<file path="config.mk">
export PLATFORM = asap7
export DESIGN_NAME = vga_timing_ctrl
export DESIGN_NICKNAME = d
export VERILOG_FILES = /design/src/rtl/vga_timing_pkg.sv /design/src/rtl/vga_pix_div.sv /design/src/rtl/vga_timing_ctrl.sv
export SDC_FILE = /design/constraint.sdc
export NUM_CORES = 1
export LEC_CHECK = 0
export BUFFER_PORTS_ARGS = -buffer_cell BUFx2_ASAP7_75t_R
export CAP_MARGIN = 20
export CELL_PAD_IN_SITES_DETAIL_PLACEMENT = 0
export CELL_PAD_IN_SITES_GLOBAL_PLACEMENT = 1
export CORE_MARGIN = 2
export CORE_UTILIZATION = 40
export CORNER = TC
export DETAILED_ROUTE_END_ITERATION = 10
export MAX_ROUTING_LAYER = M5
export PLACE_DENSITY = 0.73
export SLEW_MARGIN = 30
export SYNTH_ARGS = -nofsm -noshare
export SYNTH_HDL_FRONTEND = slang
export SYNTH_SLANG_ARGS = --single-unit
</file>
<file path="constraint.sdc">
# times in ps, capacitances in fF
create_clock -name clock -period 1010 [get_ports clock]
set_input_delay 151.5 -clock clock [delete_from_list [all_inputs] [get_ports clock]]
set_output_delay 151.5 -clock clock [all_outputs]
set_load 10 [all_outputs]
</file>
<file path="src/rtl/vga_timing_pkg.sv">
// Shared constants and types for the VGA timing block.
// Defaults describe 640x480@60 with a 4:1 system-to-pixel clock ratio.
package vga_timing_pkg;

  // Counter width used for both the pixel and line counters.
  localparam int unsigned CNT_W         = 10;
  localparam int unsigned CNT_MAX_TOTAL = 1 << CNT_W;

  // Default 640x480@60 timing.
  localparam int unsigned DEF_CLK_DIV  = 4;
  localparam int unsigned DEF_H_ACTIVE = 640;
  localparam int unsigned DEF_H_FP     = 16;
  localparam int unsigned DEF_H_SYNC   = 96;
  localparam int unsigned DEF_H_BP     = 48;
  localparam int unsigned DEF_V_ACTIVE = 480;
  localparam int unsigned DEF_V_FP     = 10;
  localparam int unsigned DEF_V_SYNC   = 2;
  localparam int unsigned DEF_V_BP     = 33;
  localparam logic        DEF_SYNC_POL = 1'b0;

  typedef logic [CNT_W-1:0] cnt_t;

  // Pattern codes understood by the colour stage.
  typedef enum logic [1:0] {
    PAT_BLACK  = 2'd0,
    PAT_ORANGE = 2'd1,
    PAT_BARS   = 2'd2,
    PAT_GRID   = 2'd3
  } pattern_e;

  // Total period of one axis (line or frame) from its four segments.
  function automatic int unsigned timing_total(input int unsigned active,
                                               input int unsigned fp,
                                               input int unsigned sync,
                                               input int unsigned bp);
    return active + fp + sync + bp;
  endfunction

endpackage

</file>
<file path="src/rtl/vga_pix_div.sv">
// Pixel-enable divider: a free-running 0..CLK_DIV-1 counter whose last
// count is presented as a registered one-clock strobe. Falling-edge design.
module vga_pix_div #(
  parameter int unsigned CLK_DIV = 4
) (
  input  logic clock,
  input  logic res,
  output logic pix_en
);

  localparam int unsigned DW = (CLK_DIV > 1) ? $clog2(CLK_DIV) : 1;
  localparam logic [DW-1:0] DIV_LAST = DW'(CLK_DIV - 1);

  if (CLK_DIV < 2) begin : g_bad_div
    $error("vga_pix_div: CLK_DIV must be at least 2");
  end

  logic [DW-1:0] div_q, div_d;
  logic          pix_en_q;

  // Next divider value: wrap after the last count.
  always_comb begin
    div_d = (div_q == DIV_LAST) ? '0 : div_q + DW'(1);
  end

  // Divider state; the strobe is registered from the next divider value so it
  // is high exactly while the divider holds its last count.
  always_ff @(negedge clock or negedge res) begin
    if (!res) begin
      div_q    <= '0;
      pix_en_q <= 1'b0;
    end else begin
      // NOTE: non-blocking assignments here so every flop samples pre-edge values.
      div_q    <= div_d;
      pix_en_q <= (div_d == DIV_LAST);
    end
  end

  assign pix_en = pix_en_q;

endmodule

</file>
<file path="src/rtl/vga_timing_ctrl.sv">
// VGA timing controller: pixel/line counters, sync and display-enable decode,
// line/frame strobes and a frame-synchronous pattern-select shadow register.
// All state changes on the falling edge of clock.
module vga_timing_ctrl
  import vga_timing_pkg::*;
#(
  parameter int unsigned CLK_DIV  = DEF_CLK_DIV,
  parameter int unsigned H_ACTIVE = DEF_H_ACTIVE,
  parameter int unsigned H_FP     = DEF_H_FP,
  parameter int unsigned H_SYNC   = DEF_H_SYNC,
  parameter int unsigned H_BP     = DEF_H_BP,
  parameter int unsigned V_ACTIVE = DEF_V_ACTIVE,
  parameter int unsigned V_FP     = DEF_V_FP,
  parameter int unsigned V_SYNC   = DEF_V_SYNC,
  parameter int unsigned V_BP     = DEF_V_BP,
  parameter logic        SYNC_POL = DEF_SYNC_POL
) (
  input  logic       clock,
  input  logic       res,
  input  logic       cfg_valid,
  input  logic [1:0] cfg_pattern,
  output logic       cfg_ready,
  output logic       pix_en,
  output logic [9:0] hcount,
  output logic [9:0] vcount,
  output logic       de,
  output logic       hsync,
  output logic       vsync,
  output logic       line_start,
  output logic       frame_start,
  output logic [1:0] pattern
);

  localparam int unsigned H_TOTAL = timing_total(H_ACTIVE, H_FP, H_SYNC, H_BP);
  localparam int unsigned V_TOTAL = timing_total(V_ACTIVE, V_FP, V_SYNC, V_BP);

  if (H_TOTAL > CNT_MAX_TOTAL || V_TOTAL > CNT_MAX_TOTAL) begin : g_bad_total
    $error("vga_timing_ctrl: H_TOTAL/V_TOTAL exceed the 10-bit counter range");
  end

  localparam cnt_t H_LAST   = cnt_t'(H_TOTAL - 1);
  localparam cnt_t V_LAST   = cnt_t'(V_TOTAL - 1);
  localparam cnt_t H_ACT    = cnt_t'(H_ACTIVE);
  localparam cnt_t V_ACT    = cnt_t'(V_ACTIVE);
  localparam cnt_t HS_FIRST = cnt_t'(H_ACTIVE + H_FP);
  localparam cnt_t HS_LAST  = cnt_t'(H_ACTIVE + H_FP + H_SYNC - 1);
  localparam cnt_t VS_FIRST = cnt_t'(V_ACTIVE + V_FP);
  localparam cnt_t VS_LAST  = cnt_t'(V_ACTIVE + V_FP + V_SYNC - 1);
  localparam logic SYNC_IDLE = ~SYNC_POL;

  // Counter and decoded timing state.
  cnt_t h_q, h_d;
  cnt_t v_q, v_d;
  logic de_q, de_d;
  logic hsync_q, hsync_d;
  logic vsync_q, vsync_d;
  logic line_start_q, line_start_d;
  logic frame_start_q, frame_start_d;

  // Pattern shadow: a captured request waits in shadow_q until a frame
  // boundary; apply_q marks the boundary clock so pending clears one clock
  // after the pattern switches.
  pattern_e pattern_q, pattern_d;
  pattern_e shadow_q, shadow_d;
  logic     pending_q, pending_d;
  logic     apply_q, apply_d;
  logic     xfer;

  vga_pix_div #(
    .CLK_DIV(CLK_DIV)
  ) u_pix_div (
    .clock (clock),
    .res   (res),
    .pix_en(pix_en)
  );

  // Next counter values and the outputs decoded from them, so the registered
  // outputs line up exactly with the registered counters.
  always_comb begin
    // NOTE: every always_comb output gets a default first so no latch is inferred.
    h_d = h_q;
    v_d = v_q;
    if (pix_en) begin
      if (h_q == H_LAST) begin
        h_d = '0;
        v_d = (v_q == V_LAST) ? '0 : v_q + cnt_t'(1);
      end else begin
        h_d = h_q + cnt_t'(1);
      end
    end
    de_d          = (h_d < H_ACT) && (v_d < V_ACT);
    hsync_d       = (h_d >= HS_FIRST && h_d <= HS_LAST) ? SYNC_POL : SYNC_IDLE;
    vsync_d       = (v_d >= VS_FIRST && v_d <= VS_LAST) ? SYNC_POL : SYNC_IDLE;
    line_start_d  = pix_en && (h_d == '0);
    frame_start_d = line_start_d && (v_d == '0);
  end

  // Config handshake and frame-synchronous pattern update.
  always_comb begin
    xfer      = cfg_valid && !pending_q;
    apply_d   = frame_start_d && pending_q;
    pattern_d = apply_d ? shadow_q : pattern_q;
    shadow_d  = xfer ? pattern_e'(cfg_pattern) : shadow_q;
    pending_d = pending_q;
    if (xfer) begin
      pending_d = 1'b1;
    end else if (apply_q) begin
      pending_d = 1'b0;
    end
  end

  // Timing registers.
  always_ff @(negedge clock or negedge res) begin
    if (!res) begin
      h_q           <= H_LAST;
      v_q           <= V_LAST;
      de_q          <= 1'b0;
      hsync_q       <= SYNC_IDLE;
      vsync_q       <= SYNC_IDLE;
      line_start_q  <= 1'b0;
      frame_start_q <= 1'b0;
    end else begin
      h_q           <= h_d;
      v_q           <= v_d;
      de_q          <= de_d;
      hsync_q       <= hsync_d;
      vsync_q       <= vsync_d;
      line_start_q  <= line_start_d;
      frame_start_q <= frame_start_d;
    end
  end

  // Pattern shadow registers; reset discards any pending request.
  always_ff @(negedge clock or negedge res) begin
    if (!res) begin
      pattern_q <= PAT_BLACK;
      shadow_q  <= PAT_BLACK;
      pending_q <= 1'b0;
      apply_q   <= 1'b0;
    end else begin
      pattern_q <= pattern_d;
      shadow_q  <= shadow_d;
      pending_q <= pending_d;
      apply_q   <= apply_d;
    end
  end

  assign cfg_ready   = ~pending_q;
  assign hcount      = h_q;
  assign vcount      = v_q;
  assign de          = de_q;
  assign hsync       = hsync_q;
  assign vsync       = vsync_q;
  assign line_start  = line_start_q;
  assign frame_start = frame_start_q;
  assign pattern     = pattern_q;

endmodule

</file>
==> summary.txt, run 1 <==
Logic synthesis
  • Cell with the most instances after synthesis: INVx1
  • Library cell with the largest summed area after synthesis: DFFASRHQNx1
  • Main flop type after synthesis: DFFASRHQNx1
  • Most numerous cell types in the synthesized netlist: INVx1, DFFASRHQNx1, OR3x1
  • Gate count after technology mapping: 184
  • Share of synthesized registers carrying an async set or reset: 1.000
  • Proportion of synthesized chip area in sequential cells: 0.4857
  • Avg Inst Size Synth: 0.1442 um2
  • Number of flip-flops and latches in the synthesized netlist: 34
  • Post-synthesis cell area: 26.54 um2
  • Largest cells by area after synthesis: DFFASRHQNx1, INVx1, XNOR2x2, OR3x1, AOI21x1
  • Share of Yosys cell area claimed by the top area cell type: 0.4857
  • Post-synth cell types: 30
  • Ys Warns: 1

CTS
  • Clock input transition at the sequential cells of the worst setup and hold paths: 14 ps
  • Num CTS Buffers: 5
  • Total of hold buffers inserted after clock tree synthesis: 0
  • CTS tree: done
  • CTS root buf: BUFx2
  • Number of gates resized after CTS: 0
  • Max H-tree Level: 2
  • Clock net sink count: 34
  • Number of buffers added for setup after CTS: 0
  • CTS max path bufs: 2
  • Clock Latency Late Sink: 69 ps

Critical path
  • Max FO, Critical Path: 9
  • Peak per-stage delay on the critical path: 87 ps
  • Endpoint arrival time on the critical path: 740 ps
  • Critical path required time: 859 ps
  • Cell-by-cell trace of the critical path: INVx1 -> BUFx2
  • Sort of element at the start of the critical path: flip-flop
  • Crit path max-delay cell type: DFFASRHQNx1
  • Setup CP Type: flip-flop to output port
  • Kind of capture point of the worst setup path: output port

Power and ir drop
  • Worst IR drop on VDD: between 0.0005 and 0.0006 V
  • Total power divided by cell area: around 2000 nW/um2
  • Cell leakage power: 26.64 nW
  • Final Power: 0.00006849 W

Timing
  • Tightest Pin Transition: ~170 ps
  • Number of slew-limit violations in the final report: 0
  • Post-route clock skew: 8.017 ps
  • Final TNS setup: 0 ps
  • Final setup margin: 118.5 ps
  • Total count of hold-check failures in the final report: 0
  • WHS: 52.42 ps
  • Number of setup violations in the final report: 0
  • Slew margin rel.: 0.4681
  • Unrepaired setup endpoints after global routing: no

Die
  • Standard-cell row count: 29
  • Die area: around 150 um2
  • Die Height: about 12 um
  • Starting Density: 0.4212
  • Total I/O pin count: 34
  • Die Span X: 12.14 um
  • Area of the core: between 60 and 70 um2

Hold path
  • Min-delay worst type: flip-flop to flip-flop

Detailed routing
  • DR DRC count: 0
  • Violation count after the first detailed-route iteration: 64
  • Total iterations of the first detailed-routing run: 2
  • Post-detailed-route count of antenna-violating nets: 0
  • Per-cell routed wire length: 1.443 um
  • Detailed-route wire length: 498 um
  • Via count: ~1.9k
  • Ratio of routed vias to standard cells: roughly 5.6

Final layout
  • Number of nets in the layout: 291
  • Number of inserted diodes: 0
  • FILL cells: ~410
  • Growth of design area from synthesis to finish: 27.58%
  • Fraction of final layout cells sized beyond drive strength 1: 0.2753
  • Final standard cell area without fillers: approximately 34 um2

Global routing
  • Vias in the first global route: 1,879
  • Remaining global-route overflow: 0
  • Maximum number of pins on one net before global-route repair: 35
  • Overall Global Routing Usage: 0.05485
  • First-pass GRT wire length: between 800 and 900 um

Place
  • Half-perimeter wire length after detailed placement: 384.4 um
  • Count of buffers inserted at the top-level ports: 33
  • Global placer's final weighted congestion: 0.6341
  • Setup WS pre-CTS: 190.4 ps
  • Cell Area, Placed: about 32 um2

Flow run
  • Total of max-cap violations: 0

Outcome
  • Status: finished, final reports clean
==> metal layers <==
layer,wire length (um),track usage,share of wire
M7,0,-,0
M2,179,0.07960,0.36
M4,42,0.01922,0.084
M3,233,0.07782,0.47
M5,43,0.03206,0.086
M6,0,-,0
==> final timing paths <==
check | startpoint | to | slack, ps | cells past startpoint
setup / recovery | hcount[5]$_DFF_NN0_ | hcount[5] | 119 | 2
hold / removal | u_pix_div.div_q[0]$_DFF_NN0_ | u_pix_div.div_q[0]$_DFF_NN0_ | 52 | 0
setup reg to reg | u_pix_div.pix_en$_DFF_NN0_ | pattern[0]$_DFFE_NN0P_ | 590 | 7
hold reg to reg | u_pix_div.div_q[0]$_DFF_NN0_ | u_pix_div.div_q[0]$_DFF_NN0_ | 52 | 0
max in group asynchronous | res | vcount[2]$_DFF_NN1_ | 309 | 1
min in group asynchronous | res | u_pix_div.div_q[1]$_DFF_NN0_ | 615 | 1
==> layout by cell type, fill, tap and decap left out, types with 8 or more instances in the layout <==
master,n
BUFx2,38
DFFASRHQNx1,34
INVx1,74
NAND2x1,8
NOR2x1,9
OR3x1,15
TIEHIx1,34
XNOR2x2,10
==> logic make-up after synthesis <==
kind of cell / count (synthesis) / share of synthesized area
other: 1 / 0.001648
flip-flops: 34 / 0.4857
AND/OR/NAND/NOR: 66 / 0.2495
AO/OA/AOI/OAI: 26 / 0.1077
XOR/XNOR: 12 / 0.07253
buffers and inverters: 45 / 0.08297
==> cell type report <==
type | count | area [um2] | area share
clock buffer | 6 | 0.5686 | 0.01680
clock inverter | 36 | 1.662 | 0.04910
inverter | 40 | 1.750 | 0.05168
multi-input combinational | 104 | 11.40 | 0.3368
sequential | 34 | 12.89 | 0.3807
tap | 58 | 1.691 | 0.04996
tie | 34 | 1.487 | 0.04393
timing repair buffer | 33 | 2.406 | 0.07106
==> state kept, by name, indices dropped and copies added, names as in the netlist, 2 cells and up <==
name / flops
hcount: 10
shadow_q: 2
u_pix_div.div_q: 2
vcount: 10
pattern: 2
==> metrics by stage <==
step	utilization	instances
2_1_floorplan	-	217
3_5_place_dp	0.5027	304
3_3_place_gp	0.5027	304
6_report	0.5374	345
4_1_cts	0.5374	345
5_1_grt	0.5374	345
==> worst max-delay path: cells and delay by family, from the launching register on <==
kind	cells	cell delay, ps
buf+inv	2	79
flops	1	87
==> power by group <==
group | leakage [nW] | switching (W) | internal [W] | total, W
sequential | 5.39 | 0 | 0.0000249 | 0.0000250
combinational | 19.5 | 0.00000171 | 0.000000207 | 0.00000193
clock | 1.72 | 0.0000257 | 0.0000160 | 0.0000416
total | 26.6 | 0.0000274 | 0.0000411 | 0.0000685
Power figures use the tool's default switching activity.
==> inputs of run 2 (changes only) <==
==> constraint.sdc (replaced) <==
# times in ps, capacitances in fF
create_clock -name clock -period 1110 [get_ports clock]
set_input_delay 166.5 -clock clock [delete_from_list [all_inputs] [get_ports clock]]
set_output_delay 166.5 -clock clock [all_outputs]
set_load 10 [all_outputs]
==> run 2 against run 1 <==
Against the previous run:
- clock power is 9.4% lower
- routed wire length rose by 1.2%
- final cell count unchanged
- sequential share of layout area unchanged
- combinational power fell by 8%
- count of clock-buffer cells in the layout unchanged
- first-iteration DRC count down 7.8%
- largest cell class unchanged
- largest power group unchanged
- highest routed layer unchanged
==> summary.txt, run 2 (synthesis results as in run 1) <==
Outcome
  • Status: finished, final reports clean

CTS
  • Clock net sink count: 34
  • CTS max path bufs: 2
  • CTS root buf: BUFx2
  • Num CTS Buffers: 5
  • Total of hold buffers inserted after clock tree synthesis: 0
  • Clock Latency Late Sink: 70 ps
  • CTS tree: done
  • Number of buffers added for setup after CTS: 0
  • Number of gates resized after CTS: 0
  • Clock input transition at the sequential cells of the worst setup and hold paths: around 14 ps
  • Max H-tree Level: 2

Final layout
  • Most frequent cells in the layout: INVx1, BUFx2, DFFASRHQNx1, TIEHIx1, OR3x1
  • Multi-input gate area: 11.40 um2
  • Leading cell type in the layout, fill and taps excluded: INVx1
  • Fraction of final layout cells sized beyond drive strength 1: 0.2753
  • Area occupied by registers: 12.89 um2
  • Number of inserted diodes: 0
  • FILL cells: 416
  • Growth of design area from synthesis to finish: 27.58%
  • Number of nets in the layout: 291

Die
  • Total I/O pin count: 34
  • Area of the core: 63.00 um2
  • Die area: 147.5 um2
  • Die Height: approximately 12 um
  • Die Span X: approximately 12 um
  • Starting Density: 0.4212
  • Standard-cell row count: 29

Critical path
  • Max FO, Critical Path: 9
  • Peak per-stage delay on the critical path: 87 ps
  • Critical path required time: around 940 ps
  • Endpoint arrival time on the critical path: about 790 ps
  • CP top delay family: flip-flops
  • Cell-by-cell trace of the critical path: INVx1 -> BUFx2
  • Crit path max-delay cell type: DFFASRHQNx1
  • Kind of capture point of the worst setup path: output port
  • Setup CP Type: flip-flop to output port
  • Sum of buffers and inverters on the critical path: 2
  • Sort of element at the start of the critical path: flip-flop

Detailed routing
  • Post-detailed-route count of antenna-violating nets: 0
  • Total iterations of the first detailed-routing run: 2
  • DR DRC count: 0
  • Detailed-route wire length: roughly 500 um
  • Via count: 1,949
  • Per-cell routed wire length: about 1.5 um
  • Violation count after the first detailed-route iteration: 59
  • Ratio of routed vias to standard cells: about 5.6

Flow run
  • Total of max-cap violations: 0

Power and ir drop
  • Total power divided by cell area: 1838 nW/um2
  • Switching pwr: 0.00002479 W
  • Internal: 0.00003740 W
  • Part of the total power dissipated in combinational logic: 0.028
  • Portion of total power attributed to the clock network: 0.607
  • Switching Share: 0.3985
  • Cell leakage power: about 27 nW
  • Sequential fraction of design power: 0.365
  • Worst IR drop on VDD: ~0.0006 V

Timing
  • WHS: 52.69 ps
  • Tightest Pin Transition: approximately 170 ps
  • Final TNS setup: 0 ps
  • Number of setup violations in the final report: 0
  • Slew margin rel.: 0.4585
  • Total count of hold-check failures in the final report: 0
  • Number of slew-limit violations in the final report: 0
  • Post-route clock skew: approximately 8.4 ps
  • Unrepaired setup endpoints after global routing: no

Global routing
  • Maximum number of pins on one net before global-route repair: 35
  • Overall Global Routing Usage: 0.05557
  • Vias in the first global route: 1,907
  • Remaining global-route overflow: 0
  • First-pass GRT wire length: 831 um

Place
  • Count of buffers inserted at the top-level ports: 33
  • Global placer's final weighted congestion: 0.6339
  • Half-perimeter wire length after detailed placement: between 300 and 400 um

Hold path
  • Min-delay worst type: flip-flop to flip-flop
-- run 2: power by group through the flow --
| stage | Clock [W] | Sequential [W] | Combinational [W] |
|---|---|---|---|
| 4_1_cts | 0.0000384 | 0.0000227 | 0.00000176 |
| 3_5_place_dp | 0.00000716 | 0.0000232 | 0.00000176 |
| 2_1_floorplan | 0.00000716 | 0.0000232 | 0.000000737 |
| 5_1_grt | 0.0000423 | 0.0000226 | 0.00000198 |
| 3_3_place_gp | 0.00000716 | 0.0000232 | 0.00000177 |
| 6_report | 0.0000377 | 0.0000227 | 0.00000177 |
-- run 2: metal layers --
layer,routed length (um),vias up,global-route usage
M4,43,43,0.02029
M2,181,1039,0.07909
M6,0,0,-
M1,-,767,-
M5,39,0,0.03179
M7,0,-,-
M3,239,100,0.08006
-- run 2: through the flow --
step	util	instances	setup slack [ps]	cell area, um2	power, W
after floorplan	-	217	248.2	27.98	0.00003112
after global placement	0.5027	304	227.8	31.67	0.00003216
after detailed placement	0.5027	304	225.5	31.67	0.00003215
after CTS	0.5374	345	150.8	33.85	0.00006281
after global routing	0.5374	345	141.5	33.85	0.00006694
final	0.5374	345	152.9	33.85	0.00006221
-- run 2: cell type report --
| cell class | count | share of cell area |
|---|---|---|
| Sequential cell | 34 | 0.3807 |
| Timing Repair Buffer | 33 | 0.07106 |
| Clock inverter | 36 | 0.04910 |
| Tap cell | 58 | 0.04996 |
| Inverter | 40 | 0.05168 |
| Tie cell | 34 | 0.04393 |
| Clock buffer | 6 | 0.01680 |
| Multi-Input combinational cell | 104 | 0.3368 |
-- run 2: worst paths after layout --
check	start	endpoint	slack [ps]	cells after the start
worst max-delay path	hcount[5]$_DFF_NN0_	hcount[5]	153	2
worst max register to register	u_pix_div.pix_en$_DFF_NN0_	pattern[0]$_DFFE_NN0P_	692	7
worst min-delay path	u_pix_div.div_q[0]$_DFF_NN0_	u_pix_div.div_q[0]$_DFF_NN0_	53	0
min in group asynchronous	res	u_pix_div.pix_en$_DFF_NN0_	680	1
worst min register to register	u_pix_div.div_q[0]$_DFF_NN0_	u_pix_div.div_q[0]$_DFF_NN0_	53	0
max in group asynchronous	res	vcount[3]$_DFF_NN1_	343	1
-- run 2: worst reg2reg max path: cells and delay by family, from the launching register on --
kind                      cells  stage delay (ps)
AOI/OAI and AO/OA             1               11
and+or+nand+nor               5              292
xor gates and xnor gates      1               34
DFF                           1               70
==> inputs of run 3 (changes only) <==
--- a/config.mk
+++ b/config.mk
@@ -10,11 +10,10 @@
 export CELL_PAD_IN_SITES_DETAIL_PLACEMENT = 0
 export CELL_PAD_IN_SITES_GLOBAL_PLACEMENT = 1
 export CORE_MARGIN = 2
-export CORE_UTILIZATION = 40
+export CORE_UTILIZATION = 30
 export CORNER = TC
 export DETAILED_ROUTE_END_ITERATION = 10
-export MAX_ROUTING_LAYER = M5
-export PLACE_DENSITY = 0.73
+export PLACE_DENSITY = 0.58
 export SLEW_MARGIN = 30
 export SYNTH_ARGS = -nofsm -noshare
 export SYNTH_HDL_FRONTEND = slang
==> constraint.sdc (replaced) <==
# times in ps, capacitances in fF
create_clock -name clock -period 1080 [get_ports clock]
set_input_delay 162 -clock clock [delete_from_list [all_inputs] [get_ports clock]]
set_output_delay 162 -clock clock [all_outputs]
set_load 10 [all_outputs]
==> run 3 against run 2 <==
Against the previous run:
- non-clock buffer count unchanged
- combinational power grew 4%
- final cell count rose by 2.9%
- count of clock-buffer cells in the layout increased by 2
- routed wire length up 8.1%
- sequential share of layout area shrank 1.1 points
- first-iteration DRC count grew 34%
- final area increased by 2.9%
- critical path depth did not move
- global-route usage fell by 1.7 points
- critical endpoint unchanged
- largest cell class unchanged
- highest routed layer unchanged
==> summary.txt, run 3 (synthesis results as in run 1) <==
Power and ir drop
  • Cell leakage power: 27.87 nW
  • Switching Share: 0.3188
  • Internal: 0.00005574 W
  • Part of the total power dissipated in combinational logic: 0.022
  • Worst IR drop on VDD: 0.0007409 V
  • Sequential fraction of design power: 0.285
  • Portion of total power attributed to the clock network: 0.693
  • Switching pwr: 0.00002609 W
  • Total power divided by cell area: 2349 nW/um2

Place
  • Count of buffers inserted at the top-level ports: 33
  • Half-perimeter wire length after detailed placement: 405.8 um
  • Post-Place Cells: between 300 and 400
  • Global placer's final weighted congestion: 0.5239

Outcome
  • Status: finished, final reports clean

Die
  • Total I/O pin count: 34
  • Die Height: 13.40 um
  • Area of the core: 85.76 um2
  • Die area: 179.7 um2
  • Starting Density: 0.3094
  • Standard-cell row count: 34
  • Die Span X: ~13 um

Critical path
  • Kind of capture point of the worst setup path: output port
  • Endpoint arrival time on the critical path: 773 ps
  • Max FO, Critical Path: 9
  • Setup CP Type: flip-flop to output port
  • Critical path required time: 918 ps
  • Sort of element at the start of the critical path: flip-flop

CTS
  • CTS max path bufs: 2
  • Clock Latency Late Sink: 70 ps
  • Clock net sink count: 34
  • Max H-tree Level: 2
  • Number of gates resized after CTS: 0
  • Num CTS Buffers: 5
  • Number of buffers added for setup after CTS: 0
  • CTS tree: done
  • Total of hold buffers inserted after clock tree synthesis: 0
  • Clock input transition at the sequential cells of the worst setup and hold paths: 14 ps
  • CTS root buf: BUFx2

Detailed routing
  • Per-cell routed wire length: between 1.5 and 2 um
  • Detailed-route wire length: between 500 and 600 um
  • M2 wire length: 205 um
  • Post-detailed-route count of antenna-violating nets: 0
  • Total iterations of the first detailed-routing run: 3
  • M3 routed wirelength: 253 um
  • Ratio of routed vias to standard cells: 5.411
  • Routed length on M4: 56 um
  • Via count: 1,921
  • Violation count after the first detailed-route iteration: between 70 and 80
  • DR DRC count: 0

Timing
  • Post-route clock skew: around 8.5 ps
  • Final TNS setup: 0 ps
  • Unrepaired setup endpoints after global routing: no
  • Tightest Pin Transition: 184.1 ps
  • Number of setup violations in the final report: 0
  • Slew margin rel.: 0.4246
  • Total count of hold-check failures in the final report: 0
  • Number of slew-limit violations in the final report: 0

Final layout
  • Fraction of final layout cells sized beyond drive strength 1: 0.2753
  • Most frequent cells in the layout: INVx1, BUFx2, DFFASRHQNx1, TIEHIx1, OR3x1
  • Leading cell type in the layout, fill and taps excluded: INVx1
  • Growth of design area from synthesis to finish: 31.32%
  • FILL cells: 476
  • Final Non-Filler Cells: 355
  • Core Util, Final: 0.4063
  • Number of nets in the layout: 291
  • Number of inserted diodes: 0

Global routing
  • Remaining global-route overflow: 0
  • Vias in the first global route: 1,928
  • Overall Global Routing Usage: 0.03814
  • Maximum number of pins on one net before global-route repair: 35
  • First-pass GRT wire length: ~880 um

Hold path
  • Min-delay worst type: flip-flop to flip-flop

Flow run
  • Total of max-cap violations: 0
run 3: changes by cell type in the layout (fill, tap and decap cells not counted), sizes merged:
cell  previous run  this run
BUF             39        41
INV             76        74
run 3: worst max-delay path, cell delays in order, from the launching register on:
cell and delay [ps]:
DFFASRHQNx1 87, INVx1 32, BUFx2 45
run 3: area by class of cell:
type | instances | area (um2) | share of cell area
sequential | 34 | 12.89 | 0.3699
clock inverter | 34 | 1.487 | 0.04268
timing repair buffer | 33 | 2.406 | 0.06904
multi-input combinational | 104 | 11.40 | 0.3272
clock buffer | 8 | 1.443 | 0.04142
tap | 68 | 1.983 | 0.05690
tie | 34 | 1.487 | 0.04268
inverter | 40 | 1.750 | 0.05021
run 3: metrics by stage:
stage / total power (W) / area (um2) / hold WS [ps] / setup WS, ps
2_1_floorplan: 0.00003199 / 27.98 / 48.81 / 237.7
3_3_place_gp: 0.00003307 / 31.96 / 50.71 / 218.3
3_5_place_dp: 0.00003308 / 31.96 / 51.43 / 217.5
4_1_cts: 0.00008251 / 34.85 / 52.97 / 143.5
5_1_grt: 0.00008634 / 34.85 / 53.70 / 129.2
6_report: 0.00008186 / 34.85 / 53.26 / 145.0
run 3: per-layer routing:
metal / global-route usage / vias up / part of all wire
M3: 0.07005 / 115 / 0.46
M6: 0 / 0 / 0
M7: 0 / - / 0
M1: - / 767 / -
M4: 0.02184 / 37 / 0.10
M5: 0.02349 / 0 / 0.055
M2: 0.07326 / 1002 / 0.38
run 3: final timing paths:
kind	start	endpoint	slack, ps	depth (start not counted)
worst max-delay path	hcount[5]$_DFF_NN0_	hcount[5]	145	2
worst min register to register	u_pix_div.div_q[0]$_DFF_NN0_	u_pix_div.div_q[0]$_DFF_NN0_	53	0
max in group asynchronous	res	hcount[9]$_DFF_NN1_	326	1
worst max register to register	u_pix_div.pix_en$_DFF_NN0_	pattern[0]$_DFFE_NN0P_	660	7
worst min-delay path	u_pix_div.div_q[0]$_DFF_NN0_	u_pix_div.div_q[0]$_DFF_NN0_	53	0
min in group asynchronous	res	vcount[7]$_DFF_NN0_	657	1
run 3: power by group through the flow:
stage	sequential (W)	combinational [W]	clock, W
detailed placement	0.0000239	0.00000185	0.00000736
finish	0.0000233	0.00000184	0.0000567
floorplan	0.0000239	0.000000757	0.00000736
CTS	0.0000233	0.00000185	0.0000573
global placement	0.0000239	0.00000184	0.00000736
global route	0.0000233	0.00000204	0.0000610
